### src/rtl/perceptron_wload.sv
// rtl/perceptron_wload.sv - parallel weight/bias set to MSB-first serial loader for the perceptron datapath
module perceptron_wload #(
    parameter int WIDTH = 8
) (
    input  logic             clk,
    input  logic             reset,
    input  logic             load_valid_i,
    output logic             load_ready_o,
    input  logic [WIDTH-1:0] b_par_i,
    input  logic [WIDTH-1:0] w0_par_i,
    input  logic [WIDTH-1:0] w1_par_i,
    input  logic             abort_i,
    output logic [1:0]       W1W0b_en_o,
    output logic             b_o,
    output logic             W0_o,
    output logic             W1_o,
    output logic             busy_o,
    output logic             done_o,
    output logic             weights_loaded_o
);

    localparam int            CW     = $clog2(WIDTH);
    localparam logic [CW-1:0] C_LAST = CW'(WIDTH - 1);

    typedef enum logic [2:0] {
        ST_IDLE,
        ST_SH_B,
        ST_SH_W0,
        ST_SH_W1,
        ST_DONE
    } state_t;

    state_t           r_state;
    logic [CW-1:0]    r_cnt;
    logic [WIDTH-1:0] r_b_hold;
    logic [WIDTH-1:0] r_w0_hold;
    logic [WIDTH-1:0] r_w1_hold;
    logic [1:0]       r_en;
    logic             r_b;
    logic             r_w0;
    logic             r_w1;
    logic             r_busy;
    logic             r_done;
    logic             r_loaded;
    logic             r_ready;

    always_ff @(posedge clk or negedge reset) begin
        if (!reset) begin
            r_state   <= ST_IDLE;
            r_cnt     <= '0;
            r_b_hold  <= '0;
            r_w0_hold <= '0;
            r_w1_hold <= '0;
            r_en      <= 2'b00;
            r_b       <= 1'b0;
            r_w0      <= 1'b0;
            r_w1      <= 1'b0;
            r_busy    <= 1'b0;
            r_done    <= 1'b0;
            r_loaded  <= 1'b0;
            r_ready   <= 1'b1;
        end else begin
            r_done <= 1'b0;
            case (r_state)
                ST_IDLE: begin
                    r_en    <= 2'b00;
                    r_b     <= 1'b0;
                    r_w0    <= 1'b0;
                    r_w1    <= 1'b0;
                    r_busy  <= 1'b0;
                    r_ready <= 1'b1;
                    if (load_valid_i && r_ready) begin
                        r_b_hold  <= b_par_i;
                        r_w0_hold <= w0_par_i;
                        r_w1_hold <= w1_par_i;
                        r_cnt     <= C_LAST;
                        r_state   <= ST_SH_B;
                        r_ready   <= 1'b0;
                        r_loaded  <= 1'b0;
                    end
                end

                ST_SH_B, ST_SH_W0, ST_SH_W1: begin
                    // Abort leaves the datapath partially loaded, so no done and no loaded flag.
                    if (abort_i) begin
                        r_state <= ST_IDLE;
                        r_en    <= 2'b00;
                        r_b     <= 1'b0;
                        r_w0    <= 1'b0;
                        r_w1    <= 1'b0;
                        r_busy  <= 1'b0;
                        r_ready <= 1'b1;
                    end else begin
                        r_busy <= 1'b1;
                        r_b    <= (r_state == ST_SH_B)  & r_b_hold[r_cnt];
                        r_w0   <= (r_state == ST_SH_W0) & r_w0_hold[r_cnt];
                        r_w1   <= (r_state == ST_SH_W1) & r_w1_hold[r_cnt];
                        case (r_state)
                            ST_SH_B:  r_en <= 2'b01;
                            ST_SH_W0: r_en <= 2'b10;
                            default:  r_en <= 2'b11;
                        endcase
                        if (r_cnt == '0) begin
                            r_cnt <= C_LAST;
                            case (r_state)
                                ST_SH_B:  r_state <= ST_SH_W0;
                                ST_SH_W0: r_state <= ST_SH_W1;
                                default:  r_state <= ST_DONE;
                            endcase
                        end else begin
                            r_cnt <= r_cnt - 1'b1;
                        end
                    end
                end

                ST_DONE: begin
                    r_en     <= 2'b00;
                    r_b      <= 1'b0;
                    r_w0     <= 1'b0;
                    r_w1     <= 1'b0;
                    r_busy   <= 1'b0;
                    r_done   <= 1'b1;
                    r_loaded <= 1'b1;
                    r_ready  <= 1'b1;
                    r_state  <= ST_IDLE;
                end

                default: r_state <= ST_IDLE;
            endcase
        end
    end

    assign load_ready_o     = r_ready;
    assign W1W0b_en_o       = r_en;
    assign b_o              = r_b;
    assign W0_o             = r_w0;
    assign W1_o             = r_w1;
    assign busy_o           = r_busy;
    assign done_o           = r_done;
    assign weights_loaded_o = r_loaded;

endmodule

### config.mk
export PLATFORM = ihp-sg13g2
export DESIGN_NAME = perceptron_wload
export DESIGN_NICKNAME = d
export VERILOG_FILES = /design/src/rtl/perceptron_wload.sv
export SDC_FILE = /design/constraint.sdc
export NUM_CORES = 1
export LEC_CHECK = 0
export BUFFER_PORTS_ARGS = -buffer_cell sg13g2_buf_2
export CAP_MARGIN = 20
export CORE_ASPECT_RATIO = 0.5
export CORE_MARGIN = 24
export CORE_UTILIZATION = 40
export CTS_CLUSTER_SIZE = 8
export DETAILED_ROUTE_END_ITERATION = 8
export PLACE_DENSITY = 0.62
export SLEW_MARGIN = 20
export SYNTH_ARGS = -nofsm -noshare
export SYNTH_HDL_FRONTEND = slang
export SYNTH_SLANG_ARGS = --single-unit
### constraint.sdc
create_clock -name clk -period 1.3 [get_ports clk]
set_input_delay 0.13 -clock clk [delete_from_list [all_inputs] [get_ports clk]]
set_output_delay 0.13 -clock clk [all_outputs]
set_load 0.02 [all_outputs]
==> results.ini, run 1 <==
[timing]
slew_headroom_pct = 87.8
tns_ns = 0
clock_skew_ns = 0.00510
setup_ws_ns = 0.103
drv_slew = 0
hold_ws_ns = 0.0919
rsz0062_at_grt = no
post-route-period-util_pct = 92.1
setup_viol = 0
drv_fanout = 0
finalHoldViolCount = 0
period_minus_slack_ns = 1.20
fmax_mhz = 836
worstMarginPinSlew_ns = 0.305

[placement]
dp_hpwl_um = 4520
io_buffers = 36
dp.cells = 194
place_area_um2 = 3690
place_ws_ns = 0.111
globalplace.congestion = 0.462

[layout]
postLayoutCoreUtil_pct = 48.6
final_cells = 204
multi_input_area_um2 = 1260
syn2layout_area_growth_pct = 12.5
antenna_cells = 0
nNetsFinal = 233
num-fill-cells = 445
regArea_um2 = 1910
final_area_um2 = 3830
drive_gt1_share_pct = 27.0

[routing]
ant_nets = 0
wl_metal3_um = 2740
drc = 0
drtIter0Drc = 59
firstDrtPassIters = 3
route.detailed.wl_per_inst_um = 27.6
vias_per_cell = 5.85
vias = 1194
dr_wl_metal4_um = 3
finalWirelength_um = 5630
route.layer.metal2.wl_um = 2880

[setup_path]
arrival_ns = 1.30
path_delay_family = buffers and inverters
critPathCaptureType = flop
critical-path-max-stage-delay_ns = 0.22
rrSetupSlack_ns = 0.10
start_kind = flop
cp_data_required_time_ns = 1.41
cpMostUsedCell = buf_2
crit_fanout = 8
crit_type = reg -> reg
path_buf_inv = 2
path_cells = or2_1 -> nor4_2 -> buf_2 -> buf_2 -> mux2_1
worst_path_max_delay_cell = dfrbpq_1

[global_route]
antenna_found_initial = 0
grt_usage_pct = 4.15
overflow = 0
grt_max_degree = 9
grt_pass1_vias = 1402
grt_pass1_wl_um = 9020

[logic_synthesis]
synth_cells = 149
yosysSeqAreaShare_pct = 56.2
syn_avg_cell_area_um2 = 22.8
ys_warn_count = 1
synth_nets = 177
syn_area_um2 = 3400
synth_ff_type = dfrbpq_1
synth.distinct_cells = 25
yosys_register_bits = 39

[hold_path]
min_path_type = in -> reg

[clock_network]
cts.reportedPaths.clkPinSlew_ns = 0.04
cts_num_sinks = 39
ctsHoldBuffers = 0
numCtsBuffers = 9
cts_setup_buffers = 0
clockBufferDepth = 2
cts_resized = 0
clk_latency_ns = 0.22
cts_root_buf = buf_4
cts_tree = built
htree_num_levels = 3

[power]
p_per_area_nw_per_um2 = 1040
peakVddDrop_v = 0.00673
power.total_mw = 3.97
p_leak_nw = 275

[die]
floorplan.initialDensity_pct = 43.2
rows = 16
ios = 37
taps = 0
dieArea_um2 = 20200
fp.dieW_um = 178
die_h_um = 113
core_um2 = 7870

[job]
maxCapViolations = 0

[outcome]
outcome = finished clean

[placed cells by master, fill, tap and decap left out]
| master | instances |
|---|---|
| a21oi_1 | 7 |
| a22oi_1 | 4 |
| and2_1 | 3 |
| buf_1 | 14 |
| buf_2 | 38 |
| buf_4 | 10 |
| buf_8 | 1 |
| dfrbpq_1 | 39 |
| inv_1 | 8 |
| mux2_1 | 27 |
| mux2_2 | 5 |
| mux4_1 | 3 |
| nand2_1 | 5 |
| nand2b_1 | 4 |
| nand3_1 | 3 |
| nand3b_1 | 1 |
| nor2_1 | 6 |
| nor2b_1 | 7 |
| nor3_1 | 7 |
| nor4_1 | 3 |
| nor4_2 | 1 |
| o21ai_1 | 4 |
| or2_1 | 2 |
| or3_1 | 1 |
| xnor2_1 | 1 |
[final timing paths]
path | startpoint | cells after the start | end
max in group asynchronous | reset | 3 | r_w0_hold[4]
setup / recovery | r_state[1] | 5 | r_b_hold[1]
setup reg to reg | r_state[1] | 5 | r_b_hold[1]
hold / removal | b_par_i[7] | 2 | r_b_hold[7]
min in group asynchronous | reset | 1 | r_b_hold[3]
hold reg to reg | W1_o | 2 | W1_o
[cells by family (layout without fill, tap and decap cells)]
logic type | count (synthesis) | after routing | synth area share, %
muxes | 35 | 35 | 20.7
and+or+nand+nor | 43 | 43 | 11.6
DFF | 39 | 39 | 56.2
xor gates and xnor gates | 1 | 1 | 0.427
buffers and inverters | 16 | 71 | 6.88
AOI/OAI and AO/OA | 15 | 15 | 4.21
[synthesized netlist by cell type, types with 4 or more instances]
cell type  instances  area share [%]
nor2_1             6             1.3
inv_1              7             1.1
o21ai_1            4             1.1
nand2_1            5             1.1
nor2b_1            7             1.9
mux2_2             5             2.9
a21oi_1            7             1.9
dfrbpq_1          39              56
nand2b_1           4             1.1
nor3_1             7             1.9
mux2_1            27              14
a22oi_1            4             1.3
[power by group]
group / switching, mW / internal [mW]
logic: 0.379 / 0.661
clock network: 0.251 / 0.255
registers: 0.187 / 2.24
[cell type report]
class / count / area share (%)
multi-input cells: 94 / 32.9
clock inverters: 1 / 0.142
flip-flops and latches: 39 / 49.9
clock buffers: 9 / 3.41
inverters: 7 / 0.996
repair buffers: 54 / 12.7
[flip-flops by register name, indices dropped and copies added, names as in the netlist, 2 cells and up]
signal	count
r_w1_hold	8
r_b_hold	8
r_state	3
W1W0b_en_o	2
r_w0_hold	8
r_cnt	3
[layer usage]
metal	GRT usage, %	share of wire [%]	vias up
Metal5	0	0	-
Metal4	0	0.053	0
Metal3	7.15	49	4
Metal2	9.73	51	523
Metal1	-	-	667
Note: power is estimated with default switching activity, not from simulation.
==> inputs of run 2 (changes only) <==
--- a/config.mk
+++ b/config.mk
@@ -7,12 +7,11 @@
 export LEC_CHECK = 0
 export BUFFER_PORTS_ARGS = -buffer_cell sg13g2_buf_2
 export CAP_MARGIN = 20
-export CORE_ASPECT_RATIO = 0.5
 export CORE_MARGIN = 24
-export CORE_UTILIZATION = 40
+export CORE_UTILIZATION = 55
 export CTS_CLUSTER_SIZE = 8
 export DETAILED_ROUTE_END_ITERATION = 8
-export PLACE_DENSITY = 0.62
+export PLACE_DENSITY = 0.81
 export SLEW_MARGIN = 20
 export SYNTH_ARGS = -nofsm -noshare
 export SYNTH_HDL_FRONTEND = slang
==> run 2 against run 1 <==
- critical path depth is the same
- critical endpoint is now r_w0_hold[0]
- combinational power hardly changed
- global-route usage increased by 0.82 points
==> results.ini, run 2 (synthesis results as in run 1) <==
[timing]
tns_ns = 0  ; unchanged
setup_viol = 0  ; unchanged
clock_skew_ns = 0.0114  ; +0.00627 ns
rsz0062_at_grt = no
slew_headroom_pct = 87.2  ; -0.62 points
fmax_mhz = 831  ; -0.50%
finalHoldViolCount = 0  ; unchanged
drv_fanout = 0  ; unchanged
post-route-period-util_pct = 92.5  ; +0.46 points
period_minus_slack_ns = 1.20  ; +0.00601 ns
worstMarginPinSlew_ns = 0.321  ; +0.0157 ns
drv_slew = 0  ; unchanged

[clock_network]
cts.reportedPaths.clkPinSlew_ns = 0.04  ; about the same
ctsHoldBuffers = 0  ; unchanged
cts_root_buf = buf_4
numCtsBuffers = 9  ; unchanged
cts_setup_buffers = 0  ; unchanged
cts_num_sinks = 39  ; unchanged
clk_latency_ns = 0.22  ; about the same
clockBufferDepth = 2  ; unchanged
htree_num_levels = 3  ; unchanged
cts_resized = 0  ; unchanged
cts_tree = built

[routing]
route.detailed.wl_per_inst_um = 26.9  ; -2.3%
ant_nets = 0  ; unchanged
vias_per_cell = 6.07  ; +3.8%
finalWirelength_um = 5470  ; -2.8%
drtIter0Drc = 50  ; -15%
firstDrtPassIters = 4  ; +1
vias = 1233  ; +3.3%
drc = 0  ; unchanged

[power]
power_frac_clock_pct = 12.9  ; about the same
netSwitchingFraction_pct = 20.7  ; +0.13 points
p_leak_nw = 157  ; -43%
peakVddDrop_v = 0.00918  ; +36%
pwr-share-seq_pct = 61.1  ; about the same
power.total_mw = 3.97  ; about the same
pwr-share-comb_pct = 26.0  ; -0.2 points
p_switching_mw = 0.821  ; +0.56%
p_per_area_nw_per_um2 = 1040  ; +0.19%
internal_power_mw = 3.14  ; -0.26%

[global_route]
grt_pass1_vias = 1360  ; -3.0%
grt_pass1_wl_um = 8620  ; -4.5%
antenna_found_initial = 0  ; unchanged
overflow = 0  ; unchanged
grt_max_degree = 9  ; unchanged
grt_usage_pct = 4.96  ; +0.82 points

[die]
die_h_um = 127  ; +12%
ios = 37  ; unchanged
taps = 0  ; unchanged
dieArea_um2 = 16000  ; -21%
core_um2 = 5910  ; -25%
floorplan.initialDensity_pct = 57.5  ; +14 points
fp.dieW_um = 127  ; -29%
rows = 20  ; +4

[outcome]
outcome = finished clean

[setup_path]
critPathLaunch = r_state[1]
critPathCaptureType = flop
endpoint = r_w0_hold[0]
crit_fanout = 8  ; unchanged
rrSetupSlack_ns = 0.1  ; about the same
arrival_ns = 1.30  ; about the same
reg2reg_to = r_w0_hold[0]
start_kind = flop
r2r-start = r_state[1]
reg2regPathDepth = 5  ; unchanged
crit_type = reg -> reg
cp_data_required_time_ns = 1.40  ; about the same

[layout]
most-common-layout-cells = buf_2 (40), dfrbpq_1 (39), mux2_1 (27)
layout_commonest_cell = buf_2
nNetsFinal = 232  ; -0.43%
final_cells = 203  ; -0.49%
top_regs = r_b_hold (8), r_w0_hold (8), r_w1_hold (8)
syn2layout_area_growth_pct = 12.2
drive_gt1_share_pct = 27.6  ; +0.63 points
antenna_cells = 0  ; unchanged

[job]
maxCapViolations = 0  ; unchanged

[hold_path]
min_path_type = in -> reg
min_path_cells = 2  ; unchanged

[placement]
globalplace.congestion = 0.498  ; +7.8%
dp_hpwl_um = 4370  ; -3.4%
dp.cells = 193  ; -0.52%
io_buffers = 36  ; unchanged

## run 2: cell count changes in the layout (fill, tap and decap cells not counted), sizes merged
cell / delta
buf: -1
## run 2: metal layers
layer / track usage (%) / up-vias / wire length (µm)
Metal4: 0 / 0 / 45
Metal2: 12.0 / 547 / 3010
Metal5: 0 / - / 0
Metal3: 8.24 / 14 / 2420
Metal1: - / 672 / -
## run 2: layout make-up
class	count	area, µm²
Multi-Input combinational cell	94	1260
Inverter	7	38.1
Timing Repair Buffer	53	474
Clock buffer	9	131
Clock inverter	1	5.44
Fill cell	286	2100
Sequential cell	39	1910
## run 2: critical path, cell delays in order (launching register included)
cell      delay, ns
dfrbpq_1       0.22
or2_1          0.19
nor4_2         0.13
buf_1          0.16
buf_2          0.18
mux2_2         0.20
## run 2: per-stage QoR
stage	worst slack [ns]	area [µm²]	hold slack (ns)	util [%]
after detailed placement	0.128	3680	0.285	62.2
final	0.0972	3820	0.102	64.5
after global routing	0.0361	3820	0.0806	64.5
after CTS	0.118	3820	0.0923	64.5
after floorplan	0.317	3400	0.227	-
after global placement	0.186	3680	0.284	62.2
## run 2: worst min path at each step
stage	start	end	slack, ns
after floorplan	reset	W0_o	0.23
after global placement	W1_o	W1_o	0.28
after detailed placement	W1W0b_en_o[0]	W1W0b_en_o[0]	0.29
after CTS	w1_par_i[1]	r_w1_hold[1]	0.09
after global routing	w1_par_i[1]	r_w1_hold[1]	0.08
final	b_par_i[0]	r_b_hold[0]	0.10
## run 2: power groups by stage
stage,registers (mW),logic [mW],clock network [mW]
after floorplan,2.38,0.930,0
after global placement,2.43,1.00,0
after detailed placement,2.45,1.03,0
after CTS,2.43,1.04,0.522
after global routing,2.46,1.13,0.569
final,2.42,1.03,0.510
==> inputs of run 3 (changes only) <==
--- a/config.mk
+++ b/config.mk
@@ -11,7 +11,7 @@
 export CORE_UTILIZATION = 55
 export CTS_CLUSTER_SIZE = 8
 export DETAILED_ROUTE_END_ITERATION = 8
-export PLACE_DENSITY = 0.81
+export PLACE_DENSITY = 0.87
 export SLEW_MARGIN = 20
 export SYNTH_ARGS = -nofsm -noshare
 export SYNTH_HDL_FRONTEND = slang
==> run 3 against run 2 <==
- via count fell by 0.16%
- core utilization grew 0.061 points
- global-route usage grew 0.20 points
- die area unchanged
- first-iteration DRC count grew 150%
- non-clock buffer count rose by 1
- sequential share of layout area about the same
- largest cell class unchanged
- worst hold slack lost 0.0088 ns
- flip-flop and latch count did not move
- largest power group unchanged
==> results.ini, run 3 (synthesis results as in run 1) <==
[outcome]
outcome = finished clean

[setup_path]
critPathCaptureType = flop
start_kind = flop
cpMostUsedCell = buf_2
reg2regPathDepth = 5  ; unchanged
path_cells = or2_1 -> nor4_2 -> buf_2 -> buf_2 -> mux2_2
arrival_ns = 1.29  ; about the same
crit_type = reg -> reg
reg2reg_to = r_w0_hold[0]
critical-path-max-stage-delay_ns = 0.23  ; about the same
cp_data_required_time_ns = 1.41  ; about the same
worst_path_max_delay_cell = dfrbpq_1
crit_fanout = 8  ; unchanged
rrSetupSlack_ns = 0.12  ; +0.02 ns
r2r-start = r_state[1]

[layout]
most-common-layout-cells = dfrbpq_1 (39), buf_2 (38), mux2_1 (27)
drive_gt1_share_pct = 26.5  ; -1.1 points
top_regs = r_b_hold (8), r_w0_hold (8), r_w1_hold (8)
layout_commonest_cell = dfrbpq_1
nNetsFinal = 233  ; +0.43%
final_area_um2 = 3820  ; about the same
syn2layout_area_growth_pct = 12.3  ; about the same
antenna_cells = 0  ; unchanged

[timing]
period_minus_slack_ns = 1.18  ; -0.0184 ns
hold_ws_ns = 0.0937  ; -0.00885 ns
post-route-period-util_pct = 91.1  ; -1.4 points
slew_headroom_pct = 86.9  ; -0.25 points
clock_skew_ns = 0.00871  ; -0.00266 ns
setup_viol = 0  ; unchanged
rsz0062_at_grt = no
drv_fanout = 0  ; unchanged
fmax_mhz = 844  ; +1.6%
finalHoldViolCount = 0  ; unchanged
drv_slew = 0  ; unchanged
tns_ns = 0  ; unchanged
worstMarginPinSlew_ns = 0.327  ; +0.00627 ns

[clock_network]
numCtsBuffers = 9  ; unchanged
clk_latency_ns = 0.23  ; about the same
ctsHoldBuffers = 0  ; unchanged
htree_num_levels = 3  ; unchanged
cts_root_buf = buf_4
clockBufferDepth = 2  ; unchanged
cts_setup_buffers = 0  ; unchanged
cts_num_sinks = 39  ; unchanged
cts_tree = built
cts_resized = 0  ; unchanged
cts.reportedPaths.clkPinSlew_ns = 0.05  ; about the same

[hold_path]
min_path_cells = 2  ; unchanged
hold_path.startpoint = b_par_i[3]
worst_hold_path.endpoint = r_b_hold[3]
min_path_type = in -> reg

[routing]
finalWirelength_um = 5580  ; +2.0%
wl_metal3_um = 2440  ; +0.83%
vias = 1231  ; -0.16%
drtIter0Drc = 123  ; +150%
route.layer.metal2.wl_um = 3020  ; +0.43%
route.detailed.wl_per_inst_um = 27.4  ; +1.5%
drc = 0  ; unchanged
dr_wl_metal4_um = 122  ; +170%
vias_per_cell = 6.03  ; -0.65%
ant_nets = 0  ; unchanged
firstDrtPassIters = 4  ; unchanged

[placement]
place_area_um2 = 3680  ; about the same
dp_hpwl_um = 4470  ; +2.5%
globalplace.congestion = 0.517  ; +3.8%
io_buffers = 36  ; unchanged

[power]
peakVddDrop_v = 0.00633  ; -31%
p_per_area_nw_per_um2 = 1040  ; about the same
p_leak_nw = 154  ; -1.8%
pwr-share-comb_pct = 25.9  ; about the same
netSwitchingFraction_pct = 20.8  ; +0.10 points
power_frac_clock_pct = 12.9  ; about the same
p_switching_mw = 0.826  ; +0.68%
pwr-share-seq_pct = 61.2  ; about the same
internal_power_mw = 3.15  ; about the same

[die]
core_um2 = 5910  ; unchanged
floorplan.initialDensity_pct = 57.5  ; unchanged
ios = 37  ; unchanged
dieArea_um2 = 16000  ; unchanged
rows = 20  ; unchanged
die_h_um = 127  ; unchanged
fp.dieW_um = 127  ; unchanged
taps = 0  ; unchanged

[global_route]
overflow = 0  ; unchanged
grt_max_degree = 9  ; unchanged
grt_pass1_wl_um = 8730  ; +1.3%
grt_usage_pct = 5.16  ; +0.20 points
antenna_found_initial = 0  ; unchanged
grt_pass1_vias = 1328  ; -2.4%

[job]
maxCapViolations = 0  ; unchanged

[run 3: cell types whose count changed in the layout (fill, tap and decap cells not counted)]
cell and change:
buf_1 +3, buf_2 -2
[run 3: final cells by class]
class                      instances  area (µm²)
inverter                           7        38.1
clock inverter                     1        5.44
clock buffer                       9         131
timing repair buffer              54         477
fill                             294        2100
sequential                        39        1910
multi-input combinational         94        1260
[run 3: layer usage]
metal	GRT usage, %	part of all wire [%]
Metal5	0	0
Metal4	0	2.2
Metal2	13.8	54
Metal3	7.57	44
[run 3: metrics by stage]
step	utilization (%)	setup slack, ns	total power [mW]	std cells
after global placement	62.3	0.189	3.43	194
after detailed placement	62.3	0.108	3.49	194
after CTS	64.6	0.0973	4.00	204
after floorplan	-	0.317	3.31	149
final	64.6	0.116	3.97	204
after global routing	64.6	0.0232	4.18	204
[run 3: critical path, delay by kind of cell (launching register included)]
| family | cells | cell delay, ns |
|---|---|---|
| multiplexers | 1 | 0.19 |
| AND/OR/NAND/NOR | 2 | 0.33 |
| buffers and inverters | 2 | 0.31 |
| flip-flops | 1 | 0.23 |
[run 3: how the worst max path moves through the flow]
stage / slack [ns] / depth (start not counted) / end / start
global route: 0.02 / 5 / r_b_hold[6] / r_state[1]
global placement: 0.19 / 5 / r_b_hold[1] / r_state[1]
finish: 0.12 / 5 / r_w0_hold[0] / r_state[1]
detailed placement: 0.11 / 5 / r_b_hold[1] / r_state[1]
CTS: 0.1 / 5 / r_b_hold[6] / r_state[1]
floorplan: 0.32 / 6 / r_w1_hold[7] / r_state[1]
[run 3: power by group through the flow]
stage / Combinational (mW) / Clock (mW) / Sequential, mW
after detailed placement: 1.03 / 0 / 2.46
final: 1.03 / 0.511 / 2.43
after global placement: 0.998 / 0 / 2.44
after floorplan: 0.930 / 0 / 2.38
after global routing: 1.13 / 0.575 / 2.47
after CTS: 1.04 / 0.528 / 2.44
